## src/rtl/pdm_capture.sv

```systemverilog
// pdm_capture
//   PDM microphone front end. Divides clock_i down to the microphone clock,
//   samples one (mono) or two (stereo, shared data line) PDM channels,
//   assembles WORD_LENGTH-bit words MSB first and presents complete frames on
//   a valid/ready handshake with a sticky overrun flag.
//
// Ports
//   clock_i      system clock, all logic on its rising edge
//   reset_n_i    synchronous active-low reset
//   enable_i     run control; low halts capture but holds the output frame
//   pdm_clk_o    microphone clock, SYSTEM_FREQUENCY/(2*H) with H the half period
//   pdm_data_i   PDM data line shared by both channels
//   data_o       frame; channel 0 in [WORD_LENGTH-1:0], channel 1 above it
//   valid_o      data_o holds an unconsumed frame
//   ready_i      consumer accepts the frame when valid_o is high
//   overrun_o    sticky: a completed frame was dropped
//   clear_i      clears overrun_o (a same-edge drop wins)
module pdm_capture #(
  parameter int WORD_LENGTH        = 16,
  parameter int SYSTEM_FREQUENCY   = 100000000,
  parameter int SAMPLING_FREQUENCY = 1000000,
  parameter int CHANNELS           = 1
) (
  input  logic                            clock_i,
  input  logic                            reset_n_i,
  input  logic                            enable_i,
  output logic                            pdm_clk_o,
  input  logic                            pdm_data_i,
  output logic [CHANNELS*WORD_LENGTH-1:0] data_o,
  output logic                            valid_o,
  input  logic                            ready_i,
  output logic                            overrun_o,
  input  logic                            clear_i
);

  localparam int HALF    = SYSTEM_FREQUENCY / SAMPLING_FREQUENCY / 2;
  localparam int CNT_W   = (HALF > 1) ? $clog2(HALF) : 1;
  localparam int IDX_W   = (WORD_LENGTH > 1) ? $clog2(WORD_LENGTH) : 1;
  localparam int FRAME_W = CHANNELS * WORD_LENGTH;

  localparam logic [CNT_W-1:0] CNT_LAST = CNT_W'(HALF - 1);
  localparam logic [IDX_W-1:0] IDX_LAST = IDX_W'(WORD_LENGTH - 1);

  logic [CNT_W-1:0]       cnt_r;
  logic                   pdm_clk_r;
  logic [IDX_W-1:0]       bit_idx_r;
  logic [WORD_LENGTH-1:0] shift_r [CHANNELS];
  // Set by a channel 0 sample, cleared by the matching channel 1 sample, so
  // the low-phase terminal count before the first channel 0 bit is skipped.
  logic                   ch0_pending_r;
  // The last bit of a frame was captured on the previous edge.
  logic                   frame_done_r;
  logic [FRAME_W-1:0]     data_r;
  logic                   valid_r;
  logic                   overrun_r;

  logic                   terminal_s;
  logic                   ch0_sample_s;
  logic                   ch1_sample_s;
  logic                   last_sample_s;
  logic                   frame_complete_s;
  logic [CHANNELS-1:0]    sample_ch_s;
  logic [FRAME_W-1:0]     frame_s;
  logic                   load_s;
  logic                   drop_s;

  assign terminal_s       = enable_i && (cnt_r == CNT_LAST);
  assign ch0_sample_s     = terminal_s && pdm_clk_r;
  assign ch1_sample_s     = terminal_s && !pdm_clk_r && ch0_pending_r;
  assign last_sample_s    = (CHANNELS == 1) ? ch0_sample_s : ch1_sample_s;
  assign frame_complete_s = last_sample_s && (bit_idx_r == IDX_LAST);

  // A finished frame loads when the output slot is free or being emptied on
  // the same edge; otherwise it is dropped and flagged.
  assign load_s = frame_done_r && (!valid_r || ready_i);
  assign drop_s = frame_done_r && valid_r && !ready_i;

  // Per-channel sample strobes and frame assembly from the shift registers.
  always_comb begin
    sample_ch_s    = {CHANNELS{1'b0}};
    sample_ch_s[0] = ch0_sample_s;
    for (int c = 1; c < CHANNELS; c++) begin
      sample_ch_s[c] = ch1_sample_s;
    end
    frame_s = {FRAME_W{1'b0}};
    for (int c = 0; c < CHANNELS; c++) begin
      frame_s[c*WORD_LENGTH +: WORD_LENGTH] = shift_r[c];
    end
  end

  // Divider, bit sampling and frame assembly; disable discards a partial frame.
  always_ff @(posedge clock_i) begin
    if (!reset_n_i || !enable_i) begin
      cnt_r         <= {CNT_W{1'b0}};
      pdm_clk_r     <= 1'b0;
      bit_idx_r     <= {IDX_W{1'b0}};
      ch0_pending_r <= 1'b0;
      frame_done_r  <= 1'b0;
      for (int c = 0; c < CHANNELS; c++) begin
        shift_r[c] <= {WORD_LENGTH{1'b0}};
      end
    end else begin
      if (cnt_r == CNT_LAST) begin
        cnt_r     <= {CNT_W{1'b0}};
        pdm_clk_r <= ~pdm_clk_r;
      end else begin
        cnt_r <= cnt_r + CNT_W'(1);
      end

      for (int c = 0; c < CHANNELS; c++) begin
        if (sample_ch_s[c]) begin
          shift_r[c] <= {shift_r[c][WORD_LENGTH-2:0], pdm_data_i};
        end
      end

      if (ch0_sample_s) begin
        ch0_pending_r <= 1'b1;
      end else if (ch1_sample_s) begin
        ch0_pending_r <= 1'b0;
      end

      if (last_sample_s) begin
        if (bit_idx_r == IDX_LAST) begin
          bit_idx_r <= {IDX_W{1'b0}};
        end else begin
          bit_idx_r <= bit_idx_r + IDX_W'(1);
        end
      end

      frame_done_r <= frame_complete_s;
    end
  end

  // Output frame, handshake and sticky overrun; these hold while disabled.
  always_ff @(posedge clock_i) begin
    if (!reset_n_i) begin
      data_r    <= {FRAME_W{1'b0}};
      valid_r   <= 1'b0;
      overrun_r <= 1'b0;
    end else begin
      if (load_s) begin
        data_r  <= frame_s;
        valid_r <= 1'b1;
      end else if (valid_r && ready_i) begin
        valid_r <= 1'b0;
      end

      if (drop_s) begin
        overrun_r <= 1'b1;
      end else if (clear_i) begin
        overrun_r <= 1'b0;
      end
    end
  end

  assign pdm_clk_o = pdm_clk_r;
  assign data_o    = data_r;
  assign valid_o   = valid_r;
  assign overrun_o = overrun_r;

endmodule

```

## config.mk

```make
export PLATFORM = ihp-sg13g2
export DESIGN_NAME = pdm_capture
export DESIGN_NICKNAME = d
export VERILOG_FILES = /design/src/rtl/pdm_capture.sv
export SDC_FILE = /design/constraint.sdc
export NUM_CORES = 1
export LEC_CHECK = 0
export BUFFER_PORTS_ARGS = -buffer_cell sg13g2_buf_2
export CAP_MARGIN = 20
export CORE_MARGIN = 20
export CORE_UTILIZATION = 35
export DETAILED_ROUTE_END_ITERATION = 7
export PLACE_DENSITY = 0.63
export RECOVER_POWER = 25
export SLEW_MARGIN = 20
export SYNTH_ARGS = -nofsm -noshare
export SYNTH_HDL_FRONTEND = slang
export SYNTH_SLANG_ARGS = --single-unit
```

## constraint.sdc

```tcl
create_clock -name clock_i -period 1.6 [get_ports clock_i]
set_clock_uncertainty 0.2 [all_clocks]
set_input_delay 0.4 -clock clock_i [delete_from_list [all_inputs] [get_ports clock_i]]
set_output_delay 0.4 -clock clock_i [all_outputs]
set_load 0.01 [all_outputs]
```

==> results of run 1 <==
per-layer routing:
layer	track usage, %	share of wire, %
Metal5	0	0
Metal4	0	0.97
Metal3	5.78	44
Metal2	9.67	55
final cells by class:
class / instances / area, sq um / area share [%]
clock buffer: 9 / 131 / 2.90
clock inverter: 2 / 10.9 / 0.241
inverter: 4 / 21.8 / 0.483
multi-input combinational: 130 / 1410 / 31.3
sequential: 46 / 2250 / 49.9
tie: 46 / 334 / 7.40
timing repair buffer: 39 / 350 / 7.76
tightest hold or removal path, cell delays in order (launching register included):
cell,delay (ns)
dfrbpq_1,0.18
nand2_1,0.03
a21oi_1,0.05
metrics by stage:
| step | hold slack, ns | setup slack (ns) | util [%] | power, mW |
|---|---|---|---|---|
| detailed placement | 0.0915 | 0.138 | 40.8 | 1.61 |
| CTS | 0.103 | 0.234 | 42.2 | 2.06 |
| finish | 0.0985 | 0.259 | 42.1 | 2.04 |
| global placement | 0.0894 | 0.152 | 40.8 | 1.61 |
| floorplan | 0.0705 | 0.331 | - | 1.60 |
| global route | 0.113 | 0.150 | 42.1 | 2.10 |
state kept, by name, indices dropped and copies added, names as in the netlist:
register,count
overrun_o,1
shift_r,16
bit_idx_r,4
pdm_clk_o,1
frame_done_r,1
valid_o,1
cnt_r,6
data_o,16
where the power goes:
group	switching, mW	internal, mW	total [mW]
sequential	0.00232	1.55	1.56
combinational	0.0258	0.00807	0.0339
clock	0.242	0.210	0.453
total	0.270	1.77	2.04
logic make-up (layout without fill, tap and decap cells):
kind of cell | count (synthesis) | count (layout) | share of synthesized area [%]
AO/OA/AOI/OAI | 24 | 24 | 7.14
buffers and inverters | 15 | 54 | 5.32
other | 1 | 46 | 0.187
flip-flops | 46 | 46 | 58.0
AND/OR/NAND/NOR | 83 | 83 | 19.3
XOR/XNOR | 7 | 7 | 2.61
multiplexers | 16 | 16 | 7.47
path summary, 6_finish.rpt:
path | to | slack, ns
max | shift_r[0][2] | 0.26
min | shift_r[0][15] | 0.1
max reg2reg | shift_r[0][2] | 0.26
min reg2reg | shift_r[0][15] | 0.1
placed cells by master, fill, tap and decap left out, types with 4 or more instances in the layout:
master | netlist | final
dfrbpq_1 | 46 | 46
tiehi | 1 | 46
nand2_1 | 26 | 27
buf_2 | 2 | 24
and2_1 | 19 | 19
mux2_1 | 16 | 16
buf_1 | 3 | 13
nand2_2 | 11 | 10
a21oi_2 | 10 | 10
buf_4 | 2 | 10
a21oi_1 | 9 | 9
nor2_1 | 8 | 8
inv_1 | 4 | 6
xor2_1 | 4 | 4
==> impl_metrics.env, run 1 <==
export IMPL_status="finished clean"
export IMPL_end_kind="register"
export IMPL_path_cells="and2_2 > and4_1 > buf_1 > nand2_1 > a21oi_1"
export IMPL_reg2reg_from="cnt_r[0]"
export IMPL_routedWlPerCell_um=19.5
export IMPL_wl_metal2_mm=2.98
export IMPL_nNetsFinal=282
export IMPL_clockRootBuffer="buf_4"
export IMPL_tap_cells=0
export IMPL_synth_area_per_cell_sq_um=20.2
export IMPL_p_per_area_mw_per_mm2=452
export IMPL_routed_wl_mm=5.38
export IMPL_core_sq_mm=0.0107
export IMPL_setup_viol=0
export IMPL_grt_pass1_wl_mm=8.74
export IMPL_cts_clk_slew_worst_paths_ns=0.05
export IMPL_ys_types=31
export IMPL_synthTopCellsByCount="dfrbpq_1 (46), nand2_1 (26), and2_1 (19), mux2_1 (16), nand2_2 (11)"
export IMPL_yosysMostFrequentCell="dfrbpq_1"
export IMPL_hold_viol_final=0
export IMPL_tns_ns=0
export IMPL_postCtsSetupBuffers=0
export IMPL_min_from="shift_r[0][15]"
export IMPL_antenna_found_initial=0
export IMPL_drv_cap=0
export IMPL_cts_resized=0
export IMPL_grt_use_total_pct=3.74
export IMPL_synth_cells=192
export IMPL_die_area_sq_mm=0.0211
export IMPL_final_area_sq_mm=0.00451
export IMPL_wl_metal3_mm=2.35
export IMPL_worst_path_stages=5
export IMPL_stdcell_count=276
export IMPL_relSlewSlack_pct=91.7
export IMPL_min_period_ns=1.34
export IMPL_crit_start="cnt_r[0]"
export IMPL_areaGrowthSynthToFinish_pct=16.1
export IMPL_initial_utilization_pct=36.2
export IMPL_worst_slew_pin_slew_ns=0.209
export IMPL_critical_path_max_fanout=8
export IMPL_overflow=0
export IMPL_ys_ff_latch=46
export IMPL_drv_slew=0
export IMPL_leakagePower_nw=402
export IMPL_ctsLongestPathBuffers=2
export IMPL_cts_made_buffers=9
export IMPL_worstSetupPathType="reg2reg"
export IMPL_critical_path_slowest_cell="and4_1"
export IMPL_io_buffers=24
export IMPL_ys_flop_type="dfrbpq_1"
export IMPL_r2r_cells=5
export IMPL_num_vias=1379
export IMPL_ys_top_cells_by_area="dfrbpq_1 (58%), mux2_1 (7.5%), nand2_1 (4.9%)"
export IMPL_hp_class="reg2reg"
export IMPL_die_y_um=145
export IMPL_synth_largest_area_cell="dfrbpq_1"
export IMPL_metal4WireLength_um=52
export IMPL_max_stage_delay_ns=0.31
export IMPL_via_per_inst=5.00
export IMPL_htree_num_levels=3
export IMPL_worstPathArrival_ns=1.25
export IMPL_cts_tree="built"
export IMPL_antenna_cells=0
export IMPL_drive_gt1_share_pct=21.0
export IMPL_drc_errors=0
export IMPL_gp_congestion=0.484
export IMPL_synth_top_area_share_pct=58.0
export IMPL_rsz0062_at_grt="no"
export IMPL_drtIter0Drc=73
export IMPL_fmax_ghz=0.746
export IMPL_grt_max_degree=9
export IMPL_ant_nets=0
export IMPL_die_w_um=145
export IMPL_placed_cells=265
export IMPL_drv_fanout=0
export IMPL_whs_path_depth=2
export IMPL_placed_area_sq_mm=0.00438
export IMPL_finalCritPeriodShare_pct=83.8
export IMPL_crit_buf_inv=1
export IMPL_postCtsHoldBufs=0
export IMPL_critPathTopFamily="simple AND/OR/NAND/NOR gates"
export IMPL_cts_num_sinks=46
export IMPL_grt_pass1_vias=1432
export IMPL_rows=27
export IMPL_io_pins=25
export IMPL_ys_seq_area_share_pct=58.0
export IMPL_critPathLaunchType="register"
export IMPL_clk_latency_ns=0.23
export IMPL_yosysWarnings=1
export IMPL_syn_area_sq_mm=0.00389
export IMPL_drtPass1Iterations=4
export IMPL_critPathRequiredTime_ns=1.50
export IMPL_ir_drop_v=0.00269
export IMPL_fillers=670
export IMPL_hpwl_mm=4.21
Power figures use the tool's default switching activity.
==> run 2: changes to the inputs <==
PLACE_DENSITY = 0.65   (was 0.63)
clock period = 1.2 ns   (was 1.6 ns; I/O delays follow)
==> run 2 against run 1 <==
Against the previous run:
- via count up 2.9%
- wire length up 4.5%
- global-route usage about the same
- critical path type unchanged
- worst setup slack worse by 0.21 ns
- highest routed layer unchanged
- sequential share of layout area down 1.3 points
- critical path depth unchanged
==> impl_metrics.env, run 2 (same netlist as run 1, synthesis figures left out) <==
export IMPL_hp_class="in2reg"
export IMPL_cts_tree="built"
export IMPL_min_to="shift_r[0][0]"
export IMPL_p_per_area_mw_per_mm2=589
export IMPL_die_w_um=145
export IMPL_worst_slew_pin_slew_ns=0.185
export IMPL_relSlewSlack_pct=92.6
export IMPL_io_pins=25
export IMPL_r2r_cells=5
export IMPL_routedWlPerCell_um=19.8
export IMPL_htree_num_levels=3
export IMPL_critPathLaunchType="register"
export IMPL_drc_errors=0
export IMPL_grt_use_total_pct=3.78
export IMPL_routed_wl_mm=5.62
export IMPL_ant_nets=0
export IMPL_tap_cells=0
export IMPL_initial_utilization_pct=36.2
export IMPL_finalCritPeriodShare_pct=96.3
export IMPL_critPathRequiredTime_ns=1.10
export IMPL_via_per_inst=5.00
export IMPL_nNetsFinal=290
export IMPL_status="finished clean"
export IMPL_regToRegSetupSlack_ns=0.04
export IMPL_whs_path_depth=3
export IMPL_ir_drop_v=0.00552
export IMPL_clk_latency_ns=0.23
export IMPL_max_stage_delay_ns=0.25
export IMPL_leakagePower_nw=395
export IMPL_rows=27
export IMPL_core_sq_mm=0.0107
export IMPL_antenna_found_initial=0
export IMPL_fin_hold_ws_ns=0.0573
export IMPL_critical_path_max_fanout=8
export IMPL_grt_pass1_wl_mm=8.94
export IMPL_drtPass1Iterations=6
export IMPL_metal4WireLength_um=121
export IMPL_min_period_ns=1.16
export IMPL_fmax_ghz=0.865
export IMPL_drtIter0Drc=99
export IMPL_ctsLongestPathBuffers=2
export IMPL_num_vias=1419
export IMPL_path_cells="nor2b_2 > and4_1 > buf_8 > nand2_1 > a21oi_1"
export IMPL_drv_slew=0
export IMPL_end_kind="register"
export IMPL_reg2reg_to="shift_r[0][0]"
export IMPL_reg2reg_from="cnt_r[5]"
export IMPL_grt_max_degree=9
export IMPL_antenna_cells=0
export IMPL_cts_num_sinks=46
export IMPL_rsz0062_at_grt="yes"
export IMPL_grt_pass1_vias=1463
export IMPL_io_buffers=24
export IMPL_areaGrowthSynthToFinish_pct=19.3
export IMPL_die_area_sq_mm=0.0211
export IMPL_cts_made_buffers=9
export IMPL_wl_metal3_mm=2.44
export IMPL_wl_metal2_mm=3.06
export IMPL_die_y_um=145
export IMPL_drv_fanout=0
export IMPL_clockRootBuffer="buf_4"
export IMPL_gp_congestion=0.476
export IMPL_final_cell_mix="tiehi (46), dfrbpq_1 (44), nand2_1 (26)"
export IMPL_worstPathArrival_ns=1.06
export IMPL_drv_cap=0
export IMPL_postCtsHoldBufs=0
export IMPL_drive_gt1_share_pct=22.2
export IMPL_finalPower_mw=2.73
export IMPL_setup_viol=0
export IMPL_cts_clk_slew_worst_paths_ns=0.05
export IMPL_hpwl_mm=4.16
export IMPL_layout_commonest_cell="tiehi"
export IMPL_worstSetupPathType="reg2reg"
export IMPL_hold_viol_final=0
export IMPL_critical_path_slowest_cell="and4_1"
export IMPL_overflow=0
export IMPL_min_from="pdm_data_i"
==> run 2: layer usage <==
| metal | up-vias | share of wire [%] | track usage [%] |
|---|---|---|---|
| Metal5 | - | 0 | 0 |
| Metal4 | 0 | 2.2 | 0 |
| Metal3 | 18 | 43 | 5.75 |
| Metal2 | 596 | 54 | 9.89 |
| Metal1 | 805 | - | - |
==> run 2: how the worst max path moves through the flow <==
stage             start             to  slack [ns]  depth (start not counted)
4_1_cts        cnt_r[5]  shift_r[0][0]        0.03                          5
6_report       cnt_r[5]  shift_r[0][0]        0.04                          5
2_1_floorplan   ready_i     data_o[10]        0.03                          6
5_1_grt        cnt_r[5]   bit_idx_r[2]       -0.02                          5
3_3_place_gp    ready_i     data_o[11]       -0.11                          6
3_5_place_dp    ready_i     data_o[10]       -0.12                          6
==> run 2: final cells by class <==
cell class | count | area, sq um
clock buffer | 9 | 131
sequential | 46 | 2260
fill | 666 | 6090
inverter | 4 | 21.8
timing repair buffer | 47 | 463
tie | 46 | 334
clock inverter | 2 | 10.9
multi-input combinational | 130 | 1420
==> run 2: metrics by stage <==
stage	setup WS, ns	cells	setup TNS, ns	utilization (%)	area [sq um]
global route	-0.0244	284	-0.102	43.2	4640
CTS	0.0345	281	0	42.9	4600
global placement	-0.109	269	-1.43	41.4	4440
finish	0.0445	284	0	43.2	4640
detailed placement	-0.125	269	-1.61	41.4	4440
floorplan	0.0314	237	0	-	4210
==> run 2: power by group <==
group | internal [mW] | switching (mW)
Sequential | 2.07 | 0.000977
Clock | 0.281 | 0.326
Combinational | 0.0125 | 0.0384
==> run 2: worst max-delay path: cells and delay by family, from the launching register on <==
family / cells / cell delay (ns)
AOI/OAI and AO/OA: 1 / 0.07
buffers and inverters: 1 / 0.12
DFF: 1 / 0.19
and+or+nand+nor: 3 / 0.45
==> run 2: repair_timing <==
action,in CTS,in global routing
pin swaps,0,6
setup buffers,1,3
gates resized for setup,0,6
setup endpoints to repair,2,21
==> run 3: changes to the inputs <==
--- a/config.mk
+++ b/config.mk
@@ -11,6 +11,8 @@
 export CORE_UTILIZATION = 35
 export DETAILED_ROUTE_END_ITERATION = 7
+export MAX_ROUTING_LAYER = Metal4
 export PLACE_DENSITY = 0.65
 export RECOVER_POWER = 25
+export SKIP_CTS_REPAIR_TIMING = 1
 export SLEW_MARGIN = 20
 export SYNTH_ARGS = -nofsm -noshare
==> constraint.sdc (replaced) <==
create_clock -name clock_i -period 1.2 [get_ports clock_i]
set_clock_uncertainty 0.2 [all_clocks]
set_input_delay 0.06 -clock clock_i [delete_from_list [all_inputs] [get_ports clock_i]]
set_output_delay 0.06 -clock clock_i [all_outputs]
set_load 0.01 [all_outputs]
==> run 3 against run 2 <==
Against the previous run:
- cell count is 2.5% higher
- register-to-register slack better by 0.02 ns
- clock-buffer cell count did not move
- clock power about the same
- core utilization is 0.93 points higher
- via count up 1.6%
- largest cell class unchanged
==> impl_metrics.env, run 3 (same netlist as run 1, synthesis figures left out) <==
export IMPL_ctsLongestPathBuffers=2
export IMPL_hold_viol_final=0
export IMPL_rows=27
export IMPL_critPathRequiredTime_ns=1.11
export IMPL_nNetsFinal=297
export IMPL_antenna_found_initial=0
export IMPL_grt_max_degree=9
export IMPL_regToRegSetupSlack_ns=0.06
export IMPL_routedWlPerCell_um=19.5
export IMPL_critical_path_max_fanout=7
export IMPL_drtIter0Drc=78
export IMPL_r2r_cells=5
export IMPL_cts_num_sinks=46
export IMPL_ir_drop_v=0.00389
export IMPL_die_y_um=145
export IMPL_core_sq_mm=0.0107
export IMPL_fmax_ghz=0.866
export IMPL_finalPower_mw=2.74
export IMPL_p_per_area_mw_per_mm2=579
export IMPL_worstSetupPathType="in2reg"
export IMPL_tns_ns=0
export IMPL_cts_made_buffers=9
export IMPL_end_kind="register"
export IMPL_htree_num_levels=3
export IMPL_routed_wl_mm=5.68
export IMPL_stdcell_count=291
export IMPL_hp_class="reg2reg"
export IMPL_clk_latency_ns=0.23
export IMPL_areaGrowthSynthToFinish_pct=21.8
export IMPL_io_buffers=24
export IMPL_final_cell_mix="tiehi (46), dfrbpq_1 (45), buf_1 (28)"
export IMPL_cts_tree="built"
export IMPL_io_pins=25
export IMPL_drtPass1Iterations=4
export IMPL_max_stage_delay_ns=0.36
export IMPL_num_vias=1441
export IMPL_layout_setup_ws_ns=0.0449
export IMPL_sw_frac_of_total_pct=13.4
export IMPL_ant_nets=0
export IMPL_min_period_ns=1.16
export IMPL_whs_path_depth=2
export IMPL_drv_cap=0
export IMPL_layout_commonest_cell="tiehi"
export IMPL_status="finished clean"
export IMPL_drive_gt1_share_pct=19.6
export IMPL_clockRootBuffer="buf_4"
export IMPL_grt_pass1_wl_mm=8.92
export IMPL_place_ws_ns=-0.00267
export IMPL_via_per_inst=4.95
export IMPL_die_w_um=145
export IMPL_hpwl_mm=4.20
export IMPL_die_area_sq_mm=0.0211
export IMPL_overflow=0
export IMPL_tap_cells=0
export IMPL_critical_path_slowest_cell="dlygate4sd3_1"
export IMPL_grt_pass1_vias=1479
export IMPL_p_clk_share_pct=22.1
export IMPL_drc_errors=0
export IMPL_critPathLaunchType="input pin"
export IMPL_p_switching_uw=366
export IMPL_antenna_cells=0
export IMPL_grt_use_total_pct=5.24
export IMPL_internal_power_mw=2.37
export IMPL_placed_cells=265
export IMPL_worst_slew_pin_slew_ns=0.192
export IMPL_leakagePower_nw=391
export IMPL_worstPathArrival_ns=1.07
export IMPL_relSlewSlack_pct=92.4
export IMPL_drv_slew=0
export IMPL_fin_hold_ws_ns=0.0966
export IMPL_path_cells="dlygate4sd3_1 > buf_2 > nor2b_2 > nand2b_2 > buf_1 > mux2_1 > and2_1"
export IMPL_finalCritPeriodShare_pct=96.3
export IMPL_initial_utilization_pct=36.2
export IMPL_setup_viol=0
export IMPL_cts_clk_slew_worst_paths_ns=0.04
export IMPL_seq_power_share_pct=75.6
export IMPL_drv_fanout=0
export IMPL_pwr_share_comb_pct=2.3
export IMPL_gp_congestion=0.587
## run 3: cell count changes in the layout (fill, tap and decap cells not counted)
cell / before / now
dfrbpq_1: 44 / 45
buf_8: 5 / 4
dlygate4sd3_1: 0 / 6
dfrbpq_2: 2 / 1
nand2b_1: 2 / 1
nand2b_2: 0 / 1
and4_2: 0 / 1
buf_4: 9 / 12
buf_2: 22 / 13
and4_1: 3 / 2
buf_1: 20 / 28
## run 3: stage by stage
stage / utilization (%) / area, sq um
6_report: 44.1 / 4740
5_1_grt: 44.1 / 4740
4_1_cts: 42.3 / 4530
3_5_place_dp: 40.9 / 4390
3_3_place_gp: 40.9 / 4390
2_1_floorplan: - / 4210
## run 3: power by group through the flow
stage	Combinational (mW)	Clock, mW	Sequential, mW
2_1_floorplan	0.0313	0	2.10
3_3_place_gp	0.0501	0	2.10
3_5_place_dp	0.0502	0	2.10
4_1_cts	0.0501	0.630	2.07
5_1_grt	0.0706	0.687	2.07
6_report	0.0618	0.607	2.07
## run 3: metal layers
layer	vias up	GRT usage, %	wire (um)
Metal5	-	-	0
Metal3	16	5.93	2460
Metal2	603	9.56	3160
Metal1	822	-	-
Metal4	0	0	63
## run 3: worst paths after layout
| kind | start | to |
|---|---|---|
| setup / recovery | ready_i | data_o[14] |
| setup reg to reg | cnt_r[2] | bit_idx_r[3] |
| hold reg to reg | bit_idx_r[3] | frame_done_r |
| hold / removal | bit_idx_r[3] | frame_done_r |
## run 3: area by class of cell
cell class	count	area [sq um]
clock buffers	9	131
clock inverters	2	10.9
fillers	664	5990
inverters	4	21.8
multi-input cells	130	1430
flip-flops and latches	46	2260
tie cells	46	334
repair buffers	54	557
## run 3: critical path: cells and delay by family
kind	cells	cell delay, ns
buf+inv	3	0.55
mux	1	0.16
simple gates	3	0.30
